File: config.mk
export PLATFORM = asap7
export DESIGN_NAME = serial_add_ctrl
export DESIGN_NICKNAME = d
export VERILOG_FILES = /design/src/rtl/serial_add_ctrl.sv
export SDC_FILE = /design/constraint.sdc
export NUM_CORES = 1
export LEC_CHECK = 0
export BUFFER_PORTS_ARGS = -buffer_cell BUFx2_ASAP7_75t_R
export CAP_MARGIN = 20
export CORE_MARGIN = 1
export CORE_UTILIZATION = 33
export CORNER = BC
export CTS_CLUSTER_SIZE = 8
export DETAILED_ROUTE_END_ITERATION = 10
export GPL_TIMING_DRIVEN = 0
export PLACE_DENSITY = 0.63
export SYNTH_ARGS = -nofsm -noshare
export SYNTH_HDL_FRONTEND = slang
export SYNTH_SLANG_ARGS = --single-unit
File: constraint.sdc
# times in ps, capacitances in fF
create_clock -name clk -period 450 [get_ports clk]
set_input_delay 45 -clock clk [delete_from_list [all_inputs] [get_ports clk]]
set_output_delay 45 -clock clk [all_outputs]
set_load 3 [all_outputs]
File: src/rtl/serial_add_ctrl.sv
// Byte-serial wide-operand adder: LSB-first byte pairs in, one registered sum byte out per accept.
// Define SERIAL_ADD_SUB_EN to add the in_sub port and per-transaction subtraction.
module serial_add_ctrl #(
  parameter int MAX_BYTES = 8,
  parameter int CNT_W     = 4
) (
  input  logic             clk,
  input  logic             rst_n,
  input  logic             in_valid,
  output logic             in_ready,
  input  logic [7:0]       in_a,
  input  logic [7:0]       in_b,
  input  logic             in_last,
`ifdef SERIAL_ADD_SUB_EN
  input  logic             in_sub,
`endif
  output logic             out_valid,
  input  logic             out_ready,
  output logic [7:0]       out_s,
  output logic [CNT_W-1:0] out_idx,
  output logic             out_last,
  output logic             out_co,
  output logic             out_ovf,
  output logic             out_err
);

  typedef enum logic {ST_FIRST, ST_MID} state_t;

  localparam logic [CNT_W-1:0] LAST_IDX = CNT_W'(MAX_BYTES - 1);
  localparam logic [CNT_W-1:0] IDX_ONE  = CNT_W'(1);

  state_t           r_state;
  logic             r_carry;
  logic [CNT_W-1:0] r_idx;

  logic             w_accept;
  logic             w_in_sub;
  logic             w_sub_q;
  logic             w_sub;
  logic [7:0]       w_b;
  logic             w_cin;
  logic [8:0]       w_sum;
  logic             w_trunc;
  logic             w_end;
  logic             w_ovf;

`ifdef SERIAL_ADD_SUB_EN
  logic r_sub;
  assign w_in_sub = in_sub;
  assign w_sub_q  = r_sub;
`else
  assign w_in_sub = 1'b0;
  assign w_sub_q  = 1'b0;
`endif

  // Only combinational path to an output: out_ready -> in_ready.
  assign in_ready = !out_valid || out_ready;
  assign w_accept = in_valid && in_ready;

  assign w_sub   = (r_state == ST_FIRST) ? w_in_sub : w_sub_q;
  assign w_b     = w_sub ? ~in_b : in_b;
  assign w_cin   = (r_state == ST_FIRST) ? w_sub : r_carry;
  assign w_sum   = {1'b0, in_a} + {1'b0, w_b} + {8'b0, w_cin};
  assign w_trunc = (r_idx == LAST_IDX) && !in_last;
  assign w_end   = in_last || w_trunc;
  assign w_ovf   = w_end && (in_a[7] == w_b[7]) && (w_sum[7] != in_a[7]);

`ifdef SERIAL_ADD_SUB_EN
  always_ff @(posedge clk or negedge rst_n) begin
    if (!rst_n) begin
      r_sub <= 1'b0;
    end else if (w_accept && (r_state == ST_FIRST) && !w_end) begin
      r_sub <= in_sub;
    end
  end
`endif

  always_ff @(posedge clk or negedge rst_n) begin
    if (!rst_n) begin
      r_state   <= ST_FIRST;
      r_carry   <= 1'b0;
      r_idx     <= '0;
      out_valid <= 1'b0;
      out_s     <= 8'h00;
      out_idx   <= '0;
      out_last  <= 1'b0;
      out_co    <= 1'b0;
      out_ovf   <= 1'b0;
      out_err   <= 1'b0;
    end else if (w_accept) begin
      out_valid <= 1'b1;
      out_s     <= w_sum[7:0];
      out_co    <= w_sum[8];
      out_idx   <= r_idx;
      out_last  <= w_end;
      out_ovf   <= w_ovf;
      out_err   <= w_trunc;
      if (w_end) begin
        r_state <= ST_FIRST;
        r_carry <= 1'b0;
        r_idx   <= '0;
      end else begin
        r_state <= ST_MID;
        r_carry <= w_sum[8];
        r_idx   <= r_idx + IDX_ONE;
      end
    end else if (out_ready) begin
      out_valid <= 1'b0;
    end
  end

endmodule

# [Word level (Yosys, flattened, before mapping)]
# Cells that the tools add are included.
[totals] reg_bits=23 in_bits=21 word_cells=31 out_inout_bits=18
[classes] n_reduce_logical=9 muxes=6 eq_ne=3 addsub=3
[ops] op="8-bit by 8-bit adder with 9-bit output" n=1
[ops] op="9-bit by 1-bit adder with 9-bit output" n=1
[ops] op="1-bit two-way mux" n=5
[ops] op="4-bit by 1-bit adder with 4-bit output (second input constant)" n=1
[ops] op="4-bit by 3-bit equality test with 1-bit output (second input constant)" n=1
[ops] op="1-bit logical AND" n=4
[ops] op="4-bit two-way mux" n=1
[ops] op="1-bit logical NOT" n=2
[ops] op="1-bit logical OR" n=2
[ops] op="2-bit nonzero test" n=1
[ops] op="1-bit equality test" n=1
[ops] op="1-bit != test" n=1

# [Logic depth before layout (Yosys ltp)]
# Gate-level depths: netlist of run 1.
[depth] ltp_word=5 ltp_mapped=9 ltp_nobuf=9

# [Worst setup path before layout of run 1]
# Ideal clock, no wire load.
[synth_path] path_kind="register -> register" from="register r_state" to="register out_s[6]" setup_ps=14.7 path_buffers=0 slack_ps=232.8 stages_incl_launch_ff=10 period_less_slack_ps=217.2 arrival_time_ps=202.5 cell_sequence="DFFASRHQNx1 -> NOR2x1 -> FAx1 -> INVx1 -> FAx1 -> INVx1 -> AOI221x1 -> OA31x2 -> XNOR2x2 -> OA21x2"
[synth_between] elab_chain_cells=2
[synth_lines] element="from (decl)" line_no="32" source="state_t r_state;"
[synth_lines] element="from (signal assigned)" line_no="80" source="r_state <= ST_FIRST;"
[synth_lines] element="from (signal assigned)" line_no="99" source="r_state <= ST_FIRST;"
[synth_lines] element="from (signal assigned)" line_no="103" source="r_state <= ST_MID;"
[synth_lines] element="1-bit two-way mux" line_no="62" source="assign w_cin = (r_state == ST_FIRST) ? w_sub : r_carry;"
[synth_lines] element="9-bit by 1-bit adder with 9-bit output" line_no="63" source="assign w_sum = {1'b0, in_a} + {1'b0, w_b} + {8'b0, w_cin};"
[synth_lines] element="to (signal assigned)" line_no="92" source="out_s <= w_sum[7:0];"
[synth_lines] element="to (decl)" line_no="19" source="output logic [7:0] out_s,"
# No other way between the ends.
# A chain may end at the register's enable or synchronous reset.

# [Final worst setup path of run 1]
[layout_path] from="register r_carry" to="register out_s[6]"
[layout_between] elab_chain_cells=2
[layout_lines] element="from (decl)" line_no="33" source="logic r_carry;"
[layout_lines] element="from (signal assigned)" line_no="104" source="r_carry <= w_sum[8];"
[layout_lines] element="1-bit two-way mux" line_no="62"
[layout_lines] element="9-bit by 1-bit adder with 9-bit output" line_no="63"
# No other way between the ends.

==> results.cfg, run 1 <==
[placed_design]
portBuffers = 38
post-place-ws_ps = 219
dpl-instance-area_um2 = 26.8
routabilityCongestion = 0.511
dp_cells = 267
dp_hpwl_um = 306

[logic_synthesis]
synth_seq_cells = 23
netlist_area_um2 = 21.3
yosys_warnings = 1
syn-mean-instance-area_um2 = 0.143
seq_area_frac_synth_pct = 40.8
synthCells = 149
synth-main-ff-cell = DFFASRHQNx1
synth_cell_types = 33
ys_async_sr_fraction_pct = 100

[cells_and_area]
largest_reg_flops = 8
final_cell_mix = 42 x BUFx2, 24 x INVx1, 23 x DFFASRHQNx1, 23 x TIEHIx1, 16 x OA21x2
post-route-util_pct = 43.5
final_nets = 237
largest-register = out_s
final_area_um2 = 27.2
largestRegisters = out_s x8, out_idx x4, r_idx x4
n_fill_cell = 352
drive_gt1_share_pct = 43.2
area_delta_synth_final_pct = 27.5
final_common_cell = BUFx2
final_cells = 271
antenna_cells = 0
seqCellArea_um2 = 8.72
multi_input_area_um2 = 11.0

[timing]
setup_ws_ps = 215
setup_tns_ps = 0
rsz0062_at_grt = no
fin_crit_ps = 235
final-hold-violation-count = 0
finalSetupViolCount = 0
fin_skew_ps = 4.03
slew_viol_final = 0
slew-limit-headroom_pct = 76.2
tightest_slew_ps = 76.2
finalCritPeriodShare_pct = 52.3
timing.fmax_mhz = 4250

[run]
drv_cap = 0

[drt]
drc_errors = 0
dr_wl_m3_um = 175
via_per_inst = 5.39
drtIter0Drc = 29
m2_length_um = 150
wl_m4_um = 34
ant_nets = 0
dr.pass1.iters = 2
detail_route.wl_per_cell_um = 1.39
vias = 1462
totalWireLength_um = 377

[setup_path]
critPathKind = reg2reg
slowest_delay_ps = 50
cp_max_fo = 3
critical_path_required_ps = 474
crit_slowest_cell = DFFASRHQNx1
start_kind = register
arrival_ps = 259
critPathCaptureType = register
path_cells = NOR2x1, FAx1, INVx1, FAx1, INVx1, AOI221x1, OA31x2, XNOR2x2, OA21x2

[die]
io_pins = 39
start_util_pct = 34.1
core_um2 = 62.6
dieArea_um2 = 101
rows = 29
chipWidth_um = 10.0
fp.dieH_um = 10.0

[clocking]
cts_buffer_depth = 2
cts_tree = done
cts_resized = 0
post-cts-setup-buffers = 0
cts_hold_repair.buffers = 0
cts_root_buf = BUFx2
htree_levels = 1
cts_sinks = 23
clkLatencyLatePin_ps = 36
cts_buffers = 3
clk_pin_slew_ps = 30

[power_and_ir_drop]
irDropWorstVdd_mv = 1.32
swShare_pct = 35.0
p_per_area_nw_per_um2 = 8990
comb_power_share_pct = 43.0
clockPowerShare_pct = 19.6
switching_power_mw = 0.0857
cell_internal_pwr_mw = 0.159
p_leak_nw = 13.4
seqPwrFrac_pct = 37.4

[global_route]
grt_overflow = 0
grt_usage_pct = 4.80
grt_max_degree = 24
grt_first_pass_wirelength_um = 623
grt_pass1_vias = 1482

[min_path]
hold_path.class = in2async

[run_status]
status = complete, no violations
## final timing paths
check	slack (ps)	depth (start not counted)	start	to
min in group clk	26	3	in_valid	out_valid$_DFFE_PN0P_
max in group asynchronous	417	1	rst_n	out_ovf$_DFFE_PN0P_
max reg2reg	215	9	r_carry$_DFFE_PN0P_	out_s[6]$_DFFE_PN0P_
min reg2reg	41	1	r_state$_DFFE_PN0P_	r_state$_DFFE_PN0P_
max	215	9	r_carry$_DFFE_PN0P_	out_s[6]$_DFFE_PN0P_
min	15	1	rst_n	out_idx[1]$_DFFE_PN0P_
## cells in the mapped netlist, types with 2 or more instances
master / n / area [um^2]
INVx1: 24 / 1.05
DFFASRHQNx1: 23 / 8.72
OA21x2: 16 / 1.63
NAND2x1: 15 / 1.31
AO21x1: 9 / 0.787
NOR2x1: 7 / 0.612
AND2x2: 5 / 0.437
XOR2x2: 5 / 0.802
BUFx3: 4 / 0.350
MAJx2: 3 / 0.394
OA211x2: 3 / 0.350
OR2x2: 3 / 0.262
XNOR2x2: 3 / 0.481
AND2x4: 2 / 0.292
AND3x1: 2 / 0.175
AO21x2: 2 / 0.204
AOI211x1: 2 / 0.350
AOI21x1: 2 / 0.233
AOI221x1: 2 / 0.408
FAx1: 2 / 0.408
NOR3x1: 2 / 0.321
OA31x2: 2 / 0.437
## critical path: cells and delay by family, from the launching register on
| family | cells | cell delay [ps] |
|---|---|---|
| buffers and inverters | 2 | 27 |
| AO/OA/AOI/OAI | 3 | 65 |
| flip-flops | 1 | 50 |
| XOR/XNOR | 1 | 21 |
| adder cells (fa/ha/maj) | 2 | 43 |
| AND/OR/NAND/NOR | 1 | 15 |
## layout make-up
class / instances / area share [%]
flip-flops and latches: 23 / 32.0
clock buffers: 4 / 1.66
well taps: 58 / 6.21
plain buffers: 6 / 2.09
tie cells: 23 / 3.70
inverters: 24 / 3.86
repair buffers: 38 / 10.2
multi-input cells: 95 / 40.3
## cell families after synthesis
kind of cell               Yosys count  share of synthesized area, %
AOI/OAI and AO/OA                   43                          23.8
buffers and inverters               30                          7.58
xor gates and xnor gates             9                          6.83
other                                1                         0.205
DFF                                 23                          40.8
adders and majority gates            5                          3.76
and+or+nand+nor                     38                          17.0
## power groups by stage
stage	Combinational, mW	Sequential, mW	Clock (mW)
floorplan	0.0799	0.0928	0
global placement	0.106	0.0936	0
detailed placement	0.106	0.0937	0
CTS	0.106	0.0916	0.0495
global route	0.110	0.0922	0.0513
finish	0.105	0.0915	0.0480
## metal layers
layer | vias to the layer above | GRT usage, % | share of wire [%]
M4 | 21 | 2.08 | 9.0
M6 | 0 | 0 | 0
M2 | 791 | 10.1 | 40
M5 | 0 | 1.74 | 4.2
M1 | 587 | - | -
M7 | - | 0 | 0
M3 | 63 | 9.52 | 46
## through the flow
step / power (mW) / hold slack [ps]
finish: 0.245 / 14.9
global route: 0.254 / 14.4
CTS: 0.248 / 15.6
detailed placement: 0.200 / 40.5
global placement: 0.199 / 39.9
floorplan: 0.173 / 28.1
Power figures use the tool's default switching activity.
==> run 2: changes to the inputs <==
--- a/config.mk
+++ b/config.mk
@@ -5,6 +5,7 @@
 export SDC_FILE = /design/constraint.sdc
 export NUM_CORES = 1
 export LEC_CHECK = 0
+export ABC_AREA = 1
 export BUFFER_PORTS_ARGS = -buffer_cell BUFx2_ASAP7_75t_R
 export CAP_MARGIN = 20
 export CORE_MARGIN = 1
@@ -13,7 +14,7 @@
 export CTS_CLUSTER_SIZE = 8
 export DETAILED_ROUTE_END_ITERATION = 10
 export GPL_TIMING_DRIVEN = 0
-export PLACE_DENSITY = 0.63
+export PLACE_DENSITY = 0.65
 export SYNTH_ARGS = -nofsm -noshare
 export SYNTH_HDL_FRONTEND = slang
 export SYNTH_SLANG_ARGS = --single-unit
==> constraint.sdc (replaced) <==
# times in ps, capacitances in fF
create_clock -name clk -period 210 [get_ports clk]
set_input_delay 21 -clock clk [delete_from_list [all_inputs] [get_ports clk]]
set_output_delay 21 -clock clk [all_outputs]
set_load 3 [all_outputs]
==> results.cfg, run 2 <==
[power_and_ir_drop]
irDropWorstVdd_mv = 3.17
p_per_area_nw_per_um2 = 18200
p_leak_nw = 13.6
totalPowerFinal_mw = 0.509

[timing]
fin_crit_ps = 209
finalCritPeriodShare_pct = 99.6
timing.fmax_mhz = 4780
final-hold-violation-count = 0
fin_skew_ps = 2.60
setup_ws_ps = 0.930
slew-limit-headroom_pct = 75.9
slew_viol_final = 0
tightest_slew_ps = 77.2
finalSetupViolCount = 0
rsz0062_at_grt = yes

[logic_synthesis]
yosys.area.top_type = DFFASRHQNx1
synth_comb_area_leader = simple AND/OR/NAND/NOR gates
synth_compound_area_share_pct = 20.3
yosysTopAreaCellShare_pct = 40.1
seq_area_frac_synth_pct = 40.1
ys_async_sr_fraction_pct = 100
synth.most_common_cell = INVx1
synth_seq_cells = 23
synthCells = 164
ys_top_cells_by_count = 29 x INVx1, 23 x DFFASRHQNx1, 19 x NOR2x1, 18 x NAND2x1, 17 x AO21x1
synth-main-ff-cell = DFFASRHQNx1
synthXorXnorAreaFrac_pct = 6.64
yosys_warnings = 1
ys_top_cells_by_area = DFFASRHQNx1 40%, NOR2x1 7.7%, NAND2x1 7.2%
synth_adder_area_share_pct = 1.88
netlist_area_um2 = 21.7
synth_cell_types = 25
synthSimpleGateAreaFrac_pct = 22.7
syn-mean-instance-area_um2 = 0.132

[drt]
drc_errors = 0
detail_route.wl_per_cell_um = 1.31
highest_layer = M5
via_per_inst = 5.13
totalWireLength_um = 384
wl_m4_um = 34
ant_nets = 0
drtIter0Drc = 17
vias = 1502
m2_length_um = 148
dr_wl_m3_um = 186
dr.pass1.iters = 3

[cells_and_area]
final_cell_mix = 45 x BUFx2, 29 x INVx1, 23 x DFFASRHQNx1, 23 x TIEHIx1, 19 x NOR2x1
post-route-util_pct = 44.5
antenna_cells = 0
largest-register = out_s
largest_reg_flops = 8
area_delta_synth_final_pct = 28.9
final_nets = 259
drive_gt1_share_pct = 33.6
n_fill_cell = 363
final_common_cell = BUFx2
largestRegisters = out_s x8, out_idx x4, r_idx x4

[setup_path]
crit_slowest_cell = DFFASRHQNx1
cp_max_fo = 3
r2r_cells = 10
critPathKind = reg2reg
rr_startpoint = r_state$_DFFE_PN0P_
critPathCaptureType = register
start_kind = register
path_buf_inv = 2
crit_path_start = r_state$_DFFE_PN0P_
reg2reg_to = out_s[6]$_DFFE_PN0P_
critical_path_required_ps = 233
path_delay_family = flip-flops
arrival_ps = 232
r2r_slack_ps = 0.9
slowest_delay_ps = 48
path_cells = NOR2x1, FAx1, INVx1, FAx1, INVx1, NAND2x1, AOI21x1, AOI21x1, XOR2x2, OAI21x1

[clocking]
cts_root_buf = BUFx2
clkLatencyLatePin_ps = 35
clk_pin_slew_ps = 28
cts_resized = 0
htree_levels = 1
cts_tree = done
cts_buffer_depth = 2
cts_sinks = 23
cts_buffers = 3

[placed_design]
post-place-ws_ps = -4.89
portBuffers = 38
dp_hpwl_um = 320
routabilityCongestion = 0.514

[global_route]
grt_overflow = 0
grt_first_pass_wirelength_um = 649
grt_max_degree = 24
grt_pass1_vias = 1547
grt_usage_pct = 5.04

[die]
fp.dieH_um = 10.1
io_pins = 39
chipWidth_um = 10.1
start_util_pct = 34.5
rows = 29
dieArea_um2 = 102
core_um2 = 63.0

[min_path]
hold_path.class = in2async

[run]
drv_cap = 0

[run_status]
status = complete, no violations
[run 2: cell count changes after synthesis, moves of 5 or more]
cell | before | now
AO21x1 | 9 | 17
AOI21x1 | 2 | 7
INVx1 | 24 | 29
NOR2x1 | 7 | 19
OA21x2 | 16 | 3
OAI21x1 | 1 | 13
[run 2: per-layer routing]
metal  track usage, %  vias up
M3               10.4       53
M6                  0        0
M4               2.07       20
M7                  0        -
M1                  -      619
M5               1.78        0
M2               10.3      810
[run 2: cells by family after synthesis]
kind of cell,after synthesis
other,1
DFF,23
and+or+nand+nor,53
xor gates and xnor gates,9
adders and majority gates,2
AOI/OAI and AO/OA,42
buffers and inverters,34
[run 2: worst max-delay path by stage]
| stage | endpoint | slack [ps] | cells past startpoint |
|---|---|---|---|
| 3_3_place_gp | out_s[6]$_DFFE_PN0P_ | -2 | 10 |
| 6_report | out_s[6]$_DFFE_PN0P_ | 0.9 | 10 |
| 3_5_place_dp | out_s[6]$_DFFE_PN0P_ | -5 | 10 |
| 5_1_grt | out_s[6]$_DFFE_PN0P_ | -8 | 10 |
| 4_1_cts | out_s[6]$_DFFE_PN0P_ | -3 | 10 |
| 2_1_floorplan | out_s[6]$_DFFE_PN0P_ | 10 | 10 |
[run 2: through the flow]
stage / instances / TNS [ps] / hold slack (ps) / area, um^2
global route: 293 / -15.3 / 2.87 / 28.0
finish: 293 / 0 / 2.67 / 28.0
CTS: 292 / -3.35 / 2.84 / 27.9
floorplan: 186 / 0 / 4.10 / 22.7
global placement: 282 / -1.99 / 34.0 / 27.1
detailed placement: 282 / -6.02 / 33.7 / 27.1
[run 2: cell type report]
class,count,area (um^2),share of cell area (%)
tie,23,1.01,3.59
timing repair buffer,45,3.34,11.9
multi-input combinational,106,11.2,40.0
inverter,32,1.53,5.47
sequential,23,8.72,31.1
clock buffer,4,0.292,1.04
buffer,2,0.233,0.833
tap,58,1.69,6.04
[run 2: power by group]
part / switching, mW / internal (mW)
clock: 0.0498 / 0.0256
combinational: 0.127 / 0.105
sequential: 0.0191 / 0.182
total: 0.196 / 0.313
[run 2: timing repair]
action / in CTS / in global routing
endpoints found under the setup margin: 3 / 4
endpoints found under the hold margin: 24 / 0
pin swaps: 3 / 5
hold buffers: 3 / 0
setup buffers: 3 / 1
[run 2: worst register-to-register path, delay by kind of cell (launching register included)]
kind,cells,stage delay [ps]
XOR/XNOR,1,21
adder cells (fa/ha/maj),2,40
flip-flops,1,48
AO/OA/AOI/OAI,3,34
buffers and inverters,2,26
AND/OR/NAND/NOR,2,28
==> run 3: changes to the inputs <==
--- a/config.mk
+++ b/config.mk
@@ -9,12 +9,11 @@
 export BUFFER_PORTS_ARGS = -buffer_cell BUFx2_ASAP7_75t_R
 export CAP_MARGIN = 20
 export CORE_MARGIN = 1
-export CORE_UTILIZATION = 33
+export CORE_UTILIZATION = 49
 export CORNER = BC
-export CTS_CLUSTER_SIZE = 8
 export DETAILED_ROUTE_END_ITERATION = 10
 export GPL_TIMING_DRIVEN = 0
-export PLACE_DENSITY = 0.65
+export PLACE_DENSITY = 0.85
 export SYNTH_ARGS = -nofsm -noshare
 export SYNTH_HDL_FRONTEND = slang
 export SYNTH_SLANG_ARGS = --single-unit
==> results.cfg, run 3 (synthesis results as in run 2) <==
[cells_and_area]
area_delta_synth_final_pct = 26.1
largestRegisters = out_s x8, out_idx x4, r_idx x4
largest_reg_flops = 8
drive_gt1_share_pct = 32.5
antenna_cells = 0
final_cell_mix = 43 x BUFx2, 29 x INVx1, 23 x DFFASRHQNx1, 23 x TIEHIx1, 19 x NOR2x1
final_common_cell = BUFx2
final_nets = 255
n_fill_cell = 240
largest-register = out_s

[drt]
dr_wl_m3_um = 171
ant_nets = 0
wl_m4_um = 39
m2_length_um = 125
totalWireLength_um = 352
dr.pass1.iters = 3
vias = 1526
detail_route.wl_per_cell_um = 1.26
highest_layer = M5
via_per_inst = 5.47
drc_errors = 0
drtIter0Drc = 39

[die]
fp.dieH_um = 8.66
chipWidth_um = 8.66
core_um2 = 42.7
rows = 24
io_pins = 39
dieArea_um2 = 75.0
start_util_pct = 50.9

[power_and_ir_drop]
irDropWorstVdd_mv = 3.81
seqPwrFrac_pct = 39.9
switching_power_mw = 0.194
p_per_area_nw_per_um2 = 18400
cell_internal_pwr_mw = 0.310
clockPowerShare_pct = 14.6
swShare_pct = 38.5
p_leak_nw = 13.4
comb_power_share_pct = 45.4
totalPowerFinal_mw = 0.504

[setup_path]
critPathCaptureType = register
r2r_slack_ps = -2
critical_path_required_ps = 233
arrival_ps = 234
critPathKind = reg2reg
start_kind = register
cp_max_fo = 3

[clocking]
clkLatencyLatePin_ps = 35
cts_root_buf = BUFx2
htree_levels = 1
cts_sinks = 23
clk_pin_slew_ps = 27
cts_buffer_depth = 2
cts_tree = done
cts_buffers = 3

[run_status]
violations = setup timing
status = finished, violations left

[global_route]
grt_first_pass_wirelength_um = 614
grt_max_degree = 24
grt_usage_pct = 6.23
grt_overflow = 0
grt_pass1_vias = 1469

[timing]
tightest_slew_ps = 73.0
fin_skew_ps = 3.00
fin_crit_ps = 212
slew_viol_final = 0
slew-limit-headroom_pct = 77.2
timing.fmax_mhz = 4720
finalCritPeriodShare_pct = 101
rsz0062_at_grt = yes
final-hold-violation-count = 0
finalSetupViolCount = 1
setup_ws_ps = -1.74
hold_ws_ps = 1.02

[placed_design]
routabilityCongestion = 0.489
portBuffers = 38
dp_hpwl_um = 300

[min_path]
hold_path.class = in2reg

[run]
drv_cap = 0
[run 3: cell count changes in the layout (fill, tap and decap cells not counted), sizes merged]
| cell | change |
|---|---|
| BUF | -4 |
[run 3: critical path, stage by stage (launching register included)]
cell and delay [ps]:
DFFASRHQNx1 48, NOR2x1 14, FAx1 25, INVx1 14
FAx1 18, INVx1 13, NAND2x1 13, AOI21x1 13
AOI21x1 11, XOR2x2 21, OAI21x1 8
[run 3: path summary, 6_finish.rpt]
kind	from	to	cells after the start
max	r_state$_DFFE_PN0P_	out_s[6]$_DFFE_PN0P_	10
min	in_valid	out_valid$_DFFE_PN0P_	2
max reg2reg	r_state$_DFFE_PN0P_	out_s[6]$_DFFE_PN0P_	10
min reg2reg	out_co$_DFFE_PN0P_	out_co$_DFFE_PN0P_	1
max in group asynchronous	rst_n	out_s[5]$_DFFE_PN0P_	2
min in group asynchronous	rst_n	out_idx[3]$_DFFE_PN0P_	2
[run 3: layout make-up]
type                       instances  area (um^2)  share of cell area (%)
multi-input combinational        106         11.2                    40.9
sequential                        23         8.72                    31.8
timing repair buffer              41         3.02                    11.0
inverter                          32         1.53                    5.59
tap                               48         1.40                    5.11
tie                               23         1.01                    3.67
clock buffer                       4        0.292                    1.06
buffer                             2        0.233                   0.852
[run 3: power by group through the flow]
stage	Sequential, mW	Clock (mW)	Combinational [mW]
after floorplan	0.204	0	0.170
after global placement	0.205	0	0.225
after detailed placement	0.206	0	0.227
after CTS	0.201	0.0740	0.231
after global routing	0.203	0.0772	0.241
final	0.201	0.0739	0.229
[run 3: routing by layer]
layer	up-vias	global-route usage, %
M6	0	0
M7	-	0
M2	813	12.8
M3	85	12.6
M4	17	2.18
M5	0	2.79
M1	611	-
[run 3: metrics by stage]
stage	cells	TNS, ps	setup WS, ps	cell area (um^2)	util (%)
6_report	279	-1.74	-1.74	27.4	64.2
3_3_place_gp	272	0	0.219	26.9	62.9
2_1_floorplan	186	0	10.4	22.7	-
4_1_cts	279	-3.09	-2.88	27.4	64.2
3_5_place_dp	272	-0.993	-0.981	26.9	62.9
5_1_grt	279	-31.4	-10.2	27.4	64.2
[run 3: repair_timing]
item	in CTS	in global routing
setup buffers	2	0
resized for setup	0	0
setup endpoints to repair	3	4
hold endpoints to repair	23	0
pin swaps	4	3
hold buffers	1	0
